[config.mk]
export PLATFORM = asap7
export DESIGN_NAME = inta_sequencer
export DESIGN_NICKNAME = d
export VERILOG_FILES = /design/src/rtl/inta_sequencer.sv
export SDC_FILE = /design/constraint.sdc
export NUM_CORES = 1
export LEC_CHECK = 0
export BUFFER_PORTS_ARGS = -buffer_cell BUFx3_ASAP7_75t_R
export CAP_MARGIN = 40
export CORE_UTILIZATION = 55
export CORNER = TC
export CTS_CLUSTER_SIZE = 16
export DETAILED_ROUTE_END_ITERATION = 12
export GPL_TIMING_DRIVEN = 0
export PLACE_DENSITY = 0.84
export SYNTH_ARGS = -nofsm -noshare
export SYNTH_HDL_FRONTEND = slang
export SYNTH_SLANG_ARGS = --single-unit
[constraint.sdc]
# times in ps, capacitances in fF
create_clock -name clk -period 300 [get_ports clk]
set_clock_uncertainty 20 [all_clocks]
set_input_delay 30 -clock clk [delete_from_list [all_inputs] [get_ports clk]]
set_output_delay 30 -clock clk [all_outputs]
set_load 2 [all_outputs]
[src/rtl/inta_sequencer.sv]
// 8259A-style INT/INTA sequencer: owns the ISR, runs the two-pulse 8086 INTA handshake and EOI.
// Optional feature: define INTA_TIMEOUT_EN to abort a stalled handshake after TIMEOUT_CYCLES in WAIT2.
module inta_sequencer #(
  parameter int TIMEOUT_CYCLES = 255
) (
  input  logic       clk,
  input  logic       rst_n,
  input  logic       pr_valid,
  input  logic [2:0] pr_level,
  input  logic       inta_n,
  input  logic [4:0] vec_base,
  input  logic       aeoi,
  input  logic       eoi_ns,
  input  logic       eoi_sp,
  input  logic [2:0] eoi_level,
  output logic       int_out,
  output logic [7:0] irr_clr,
  output logic [7:0] isr,
  output logic [7:0] data_out,
  output logic       data_oe,
  output logic       timeout
);

  localparam logic [2:0] IDLE  = 3'd0;
  localparam logic [2:0] REQ   = 3'd1;
  localparam logic [2:0] ACK1  = 3'd2;
  localparam logic [2:0] WAIT2 = 3'd3;
  localparam logic [2:0] ACK2  = 3'd4;

  logic [2:0] state_reg;
  logic       inta_q;
  logic [2:0] lvl_reg;
  logic       spurious_reg;
  logic       inta_fall;
  logic       inta_rise;
  logic       timeout_hit;
  logic [7:0] low_set;
  logic [7:0] eoi_mask;
  logic [7:0] isr_set;
  logic [7:0] hs_clr;
  logic [7:0] isr_next;

  assign inta_fall = inta_q & ~inta_n;
  assign inta_rise = ~inta_q & inta_n;

  // One-hot of the lowest-index (highest-priority) in-service bit, for non-specific EOI.
  generate
    for (genvar gi = 0; gi < 8; gi++) begin : g_low
      if (gi == 0) begin : g_first
        assign low_set[gi] = isr[gi];
      end else begin : g_rest
        assign low_set[gi] = isr[gi] & ~(|isr[gi-1:0]);
      end
    end
  endgenerate

  always_comb begin
    eoi_mask = 8'h00;
    isr_set  = 8'h00;
    hs_clr   = 8'h00;
    if (eoi_sp)
      eoi_mask = 8'b1 << eoi_level;
    else if (eoi_ns)
      eoi_mask = low_set;
    if (state_reg == REQ && inta_fall && pr_valid)
      isr_set = 8'b1 << pr_level;
    if (state_reg == ACK2 && inta_rise && aeoi && !spurious_reg)
      hs_clr = 8'b1 << lvl_reg;
    if (timeout_hit && !spurious_reg)
      hs_clr = 8'b1 << lvl_reg;
    // Clears act on the pre-edge ISR; a same-cycle set wins.
    isr_next = (isr & ~eoi_mask & ~hs_clr) | isr_set;
  end

`ifdef INTA_TIMEOUT_EN
  localparam int CW = $clog2(TIMEOUT_CYCLES + 1);
  logic [CW-1:0] to_cnt_reg;
  logic          timeout_reg;

  assign timeout_hit = (state_reg == WAIT2) && !inta_fall && (to_cnt_reg == CW'(TIMEOUT_CYCLES));
  assign timeout     = timeout_reg;

  always_ff @(posedge clk or negedge rst_n) begin
    if (!rst_n) begin
      to_cnt_reg  <= '0;
      timeout_reg <= 1'b0;
    end else begin
      timeout_reg <= timeout_hit;
      if (state_reg != WAIT2 || timeout_hit)
        to_cnt_reg <= '0;
      else
        to_cnt_reg <= to_cnt_reg + 1'b1;
    end
  end
`else
  logic unused_timeout_cfg;
  assign unused_timeout_cfg = ^32'(TIMEOUT_CYCLES);
  assign timeout_hit        = 1'b0;
  assign timeout            = 1'b0;
`endif

  always_ff @(posedge clk or negedge rst_n) begin
    if (!rst_n) begin
      state_reg    <= IDLE;
      inta_q       <= 1'b1;
      lvl_reg      <= 3'd0;
      spurious_reg <= 1'b0;
      int_out      <= 1'b0;
      irr_clr      <= 8'h00;
      isr          <= 8'h00;
      data_out     <= 8'h00;
      data_oe      <= 1'b0;
    end else begin
      inta_q  <= inta_n;
      irr_clr <= 8'h00;
      isr     <= isr_next;
      case (state_reg)
        IDLE: begin
          if (pr_valid) begin
            int_out   <= 1'b1;
            state_reg <= REQ;
          end
        end
        REQ: begin
          if (inta_fall) begin
            // A request that vanished before INTA is answered with the level-7 spurious vector.
            lvl_reg      <= pr_valid ? pr_level : 3'd7;
            spurious_reg <= ~pr_valid;
            if (pr_valid)
              irr_clr <= 8'b1 << pr_level;
            int_out   <= 1'b0;
            state_reg <= ACK1;
          end
        end
        ACK1: begin
          if (inta_rise)
            state_reg <= WAIT2;
        end
        WAIT2: begin
          if (inta_fall) begin
            data_oe   <= 1'b1;
            data_out  <= {vec_base, lvl_reg};
            state_reg <= ACK2;
          end else if (timeout_hit) begin
            state_reg <= IDLE;
          end
        end
        ACK2: begin
          if (inta_rise) begin
            data_oe   <= 1'b0;
            state_reg <= IDLE;
          end
        end
        default: state_reg <= IDLE;
      endcase
    end
  end

endmodule

==> impl_metrics.toml, run 1 <==
[power_and_ir_drop]
ir_drop_mv = 2.78
pwr_density_cell_mw_per_mm2 = 12900
p_leak_nw = 27.3

[cells_and_area]
final.fill_count = 227
final_cells = 341
area_delta_synth_final_pct = 36.8
finalInstanceArea_um2 = 35.7
diodes = 0
reg.largest.list = "data_out: 8 flops, irr_clr: 8 flops, isr: 8 flops"
finalNetCount = 308
post_route_cells_drive_above_1_share_pct = 38.8

[worst_setup_path]
slowest_stage = "DFFASRHQNx1"
startpoint = "inta_q$_DFF_PN1_"
cp-end-kind = "flop"
crit_fanout = 10
path_delay_family = "flip-flops"
path_class = "flop to flop"
crit_chain = "NOR3x2 -> AND3x1 -> BUFx6f -> BUFx6f -> AO21x1"
reg2reg_from = "inta_q$_DFF_PN1_"
required_ps = 316
critPathMaxStageDelay_ps = 90
critPathLaunchType = "flop"
path_buf_inv = 2
cpMostUsedCell = "BUFx6f"
critPathArrivalTime_ps = 278

[global_routing]
grtUsagem4_pct = 3.07
grt_pass1_vias = 1930
grt_use_total_pct = 8.26
grtUsagem3_pct = 16.7
grt_util_m2_pct = 16.9
grt_pass1_wl_um = 825
grt_busiest_layer = "M2"
grt_max_degree = 35
grt_overflow_total = 0

[clock_network]
htreeDepth = 2
cts_sinks = 34
insertion_delay_ps = 52
cts_inserted_buffers = 5
clkSlewWorstSetupHoldPaths_ps = 33
cts_tree = "done"
root_buffer = "BUFx2"
cts_max_path_buffers = 2

[hold_path]
hp-class = "primary input to flop"
hold_start = "eoi_ns"

[placement]
placed_area_um2 = 32.7
port_buffers = 43
hpwl_um = 365
gp_congestion = 0.524
dp.cells = 304

[synth]
synth_cell_types = 34
ys_seq_elements = 34
ys_warn_count = 1
syn_area_um2 = 26.1
synth-async-reset-ratio_pct = 100
ys_seq_area_share_pct = 49.4
yosysTopAreaCellShare_pct = 49.4
yosys.area.top_type = "DFFASRHQNx1"
syn_avg_cell_area_um2 = 0.147
syn_inst = 178
synth_area_leaders = "DFFASRHQNx1 (49%), INVx1 (6.7%), AND3x1 (5.4%)"
ys.flop_type = "DFFASRHQNx1"

[route]
drc = 0
drtPass1Iterations = 3
vias = 1936
wl_um = 490
antenna_left = 0
via_per_inst = 5.68
first_iter_violations = 37
wl_per_cell_um = 1.44

[floorplanning]
pin_count = 45
die_h_um = 8.89
rows = 25
core_region_area_um2 = 46.3
die_area_um2 = 79.0
die-width_um = 8.89
start_util_pct = 56.3

[outcome]
outcome = "completed"

[sta]
fin_setup_tns_ps = 0
slew_headroom_pct = 54.3
worstMarginPinSlew_ps = 146
min_period_ps = 261
rsz0062_at_grt = "no"
final_hold_viol_count = 0
max_freq_mhz = 3830
min_period_over_period_pct = 87.1
setup_violations = 0
final_max_slew_viol_count = 0

[run]
maxCapViolCount = 0
where the power goes:
part / internal (mW) / switching (mW) / total (mW) / leakage (nW)
sequential: 0.151 / 0.0258 / 0.177 / 5.58
combinational: 0.0999 / 0.0924 / 0.192 / 20.7
clock: 0.0436 / 0.0466 / 0.0902 / 0.989
final timing paths:
check / to / slack, ps / cells after the start
setup / recovery: data_out[3]$_DFFE_PN0P_ / 39 / 5
hold / removal: isr[0]$_DFF_PN0_ / 4 / 4
setup reg to reg: data_out[3]$_DFFE_PN0P_ / 39 / 5
hold reg to reg: spurious_reg$_DFFE_PN0P_ / 46 / 1
max in group asynchronous: inta_q$_DFF_PN1_ / 181 / 3
min in group asynchronous: data_out[4]$_DFFE_PN0P_ / 6 / 3
cell type report:
cell class	count	area, um2	area share [%]
well taps	50	1.46	4.08
flip-flops and latches	34	12.9	36.1
plain buffers	6	0.671	1.88
clock inverters	1	0.0875	0.245
clock buffers	7	0.744	2.08
inverters	40	1.75	4.90
tie cells	35	1.53	4.29
multi-input cells	96	10.7	29.9
repair buffers	72	5.88	16.5
cell usage in the layout, fill, tap and decap left out, drive strengths merged:
cell and instances:
TIEHI 34, AND2 7, AO21 12, TIELO 1, OR4 3, OA21 5, NAND3 3, AO221 1
AO32 1, BUF 85, XNOR2 1, AOI22 2, AO33 1, AND5 2, AO222 1, DFFASRHQN 34
AOI211 3, OR3 5, NOR2 10, AND3 20, OR2 2, AOI21 4, OAI21 1, NAND2 6
INV 41, AND4 4, NOR3 2
worst register-to-register path, stage by stage, from the launching register on:
cell and delay (ps):
DFFASRHQNx1 90, NOR3x2 32, AND3x1 33, BUFx6f 25
BUFx6f 24, AO21x1 22
cells by family after synthesis:
group / share of synthesized area, %
AO/OA/AOI/OAI: 13.8
buffers and inverters: 9.28
AND/OR/NAND/NOR: 26.6
other: 0.335
XOR/XNOR: 0.615
flip-flops: 49.4
cell usage after synthesis, types with 4 or more instances:
| master | number |
|---|---|
| NOR2x1 | 10 |
| AND3x1 | 16 |
| AO21x1 | 8 |
| AND3x4 | 4 |
| AO21x2 | 4 |
| NAND2x1 | 6 |
| AND2x2 | 7 |
| OA21x2 | 5 |
| AOI21x1 | 4 |
| DFFASRHQNx1 | 34 |
| INVx1 | 40 |
| OR3x1 | 5 |
| AND4x1 | 4 |
what timing repair did:
item                                   in CTS  in global routing
setup buffers                               0                  0
endpoints found under the hold margin      60                  2
hold buffers                               27                  2
resized for setup                           0                  0
metal layers:
metal | part of all wire [%] | wire length (um)
M7 | 0 | 0
M6 | 0 | 0
M5 | 5.1 | 25
M4 | 10 | 49
M3 | 50 | 244
M2 | 35 | 170
through the flow:
| stage | power (mW) | utilization [%] | hold slack [ps] | worst slack [ps] |
|---|---|---|---|---|
| finish | 0.459 | 77.1 | 3.66 | 38.6 |
| global route | 0.476 | 77.1 | 0.226 | 33.3 |
| CTS | 0.460 | 76.8 | 0.266 | 40.2 |
| detailed placement | 0.366 | 70.7 | 21.3 | 45.2 |
| global placement | 0.363 | 70.7 | 21.4 | 48.3 |
| floorplan | 0.312 | - | -16.7 | 60.3 |
Power figures use the tool's default switching activity.
==> run 2: changes to the inputs <==
REMOVE_ABC_BUFFERS = 1   (was unset)
==> impl_metrics.toml, run 2 (synthesis results as in run 1) <==
[sta]
worst_slack_ps = 27.8
holdWs_ps = 2.82
final_hold_viol_count = 0
worstMarginPinSlew_ps = 147
setup_violations = 0
rsz0062_at_grt = "no"
min_period_ps = 272
fin_setup_tns_ps = 0
min_period_over_period_pct = 90.7
final_max_slew_viol_count = 0
slew_headroom_pct = 54.2
max_freq_mhz = 3670

[worst_setup_path]
critPathLaunchType = "flop"
reg2reg_slack_ps = 28
required_ps = 314
crit_fanout = 18
reg2reg_from = "state_reg[0]$_DFFE_PN0P_"
path_class = "flop to flop"
cp-end-kind = "flop"
critPathArrivalTime_ps = 286
reg2reg_depth = 4
r2r-end = "data_out[0]$_DFFE_PN0P_"

[cells_and_area]
area_delta_synth_final_pct = 33.1
layout_commonest_cell = "BUFx3"
diodes = 0
layout_common_cells = "BUFx3 (43), INVx1 (40), DFFASRHQNx1 (34), TIEHIx1 (34), BUFx2 (31)"
finalNetCount = 298
post_route_cells_drive_above_1_share_pct = 37.0
finalInstanceArea_um2 = 34.7
reg.largest.list = "data_out: 8 flops, irr_clr: 8 flops, isr: 8 flops"

[hold_path]
hold_start = "pr_valid"
hold_path_end = "lvl_reg[1]$_DFFE_PN0P_"
holdPathStages = 4
hp-class = "primary input to flop"

[floorplanning]
start_util_pct = 56.3
die_h_um = 8.89
pin_count = 45
core_region_area_um2 = 46.3
die_area_um2 = 79.0
rows = 25
die-width_um = 8.89

[clock_network]
htreeDepth = 2
clkSlewWorstSetupHoldPaths_ps = 31
cts_inserted_buffers = 5
cts_sinks = 34
cts_tree = "done"
root_buffer = "BUFx2"
insertion_delay_ps = 51
post-cts-setup-buffers = 0
cts_max_path_buffers = 2

[route]
wl_m2_um = 164
via_per_inst = 5.81
first_iter_violations = 46
vias = 1923
wl_um = 483
drc = 0
wl_m4_um = 59
m3_length_um = 234
wl_per_cell_um = 1.46
drtPass1Iterations = 3
antenna_left = 0

[placement]
hpwl_um = 345
place_ws_ps = 1.79
gp_congestion = 0.514
placed_area_um2 = 32.1
port_buffers = 43

[outcome]
outcome = "completed"

[global_routing]
grt_use_total_pct = 8.14
grt_max_degree = 35
grt_pass1_vias = 1823
grt_pass1_wl_um = 814
grt_overflow_total = 0

[power_and_ir_drop]
p_total_mw = 0.445
clkPwrFrac_pct = 19.9
internal_power_mw = 0.286
p_sw_mw = 0.159
p_comb_share_pct = 37.8
p_leak_nw = 25.6
ir_drop_mv = 2.97
switching_share_pct = 35.7
pwr_density_cell_mw_per_mm2 = 12800
p_seq_share_pct = 42.3

[run]
maxCapViolCount = 0
run 2: cell types whose count changed in the layout (fill, tap and decap cells not counted), sizes merged:
cell | before | now
BUF | 85 | 76
INV | 41 | 40
run 2: layout make-up:
cell class,count,area [um2]
clock buffers,8,0.816
well taps,50,1.46
inverters,40,1.75
flip-flops and latches,34,12.9
multi-input cells,96,10.7
tie cells,35,1.53
repair buffers,68,5.58
fillers,234,11.6
run 2: metal layers:
layer,GRT usage [%],vias up,share of wire [%]
M1,-,749,-
M6,0,0,0
M4,3.38,30,12
M3,16.0,127,48
M7,0,-,0
M2,17.2,1017,34
M5,3.43,0,5.2
run 2: how the worst max path moves through the flow:
stage / from / to / slack (ps) / cells past startpoint
2_1_floorplan: state_reg[0]$_DFFE_PN0P_ / state_reg[2]$_DFFE_PN0P_ / 24 / 3
3_3_place_gp: state_reg[0]$_DFFE_PN0P_ / state_reg[2]$_DFFE_PN0P_ / 4 / 3
3_5_place_dp: state_reg[0]$_DFFE_PN0P_ / state_reg[2]$_DFFE_PN0P_ / 2 / 3
4_1_cts: state_reg[0]$_DFFE_PN0P_ / data_out[0]$_DFFE_PN0P_ / 31 / 4
5_1_grt: state_reg[0]$_DFFE_PN0P_ / data_out[4]$_DFFE_PN0P_ / 20 / 4
6_report: state_reg[0]$_DFFE_PN0P_ / data_out[0]$_DFFE_PN0P_ / 28 / 4
run 2: power by group through the flow:
stage	sequential [mW]	combinational (mW)	clock, mW
6_report	0.188	0.168	0.0885
3_5_place_dp	0.192	0.162	0
4_1_cts	0.188	0.168	0.0895
3_3_place_gp	0.191	0.160	0
2_1_floorplan	0.187	0.112	0
5_1_grt	0.190	0.177	0.0926
run 2: worst max-delay path, cell delays in order (launching register included):
cell and delay (ps):
DFFASRHQNx1 93, NOR3x2 39, AND3x2 52, NAND2x1 21
OA21x2 24
run 2: stage by stage:
stage	instances	utilization, %
after global routing	331	75.0
after detailed placement	298	69.3
after global placement	298	69.3
after floorplan	205	-
after CTS	331	75.0
final	331	75.0
run 2: repair_timing:
action | in CTS | in global routing
hold endpoints to repair | 59 | 0
hold buffers | 25 | 0
setup endpoints to repair | 3 | 0
resized for setup | 1 | 0
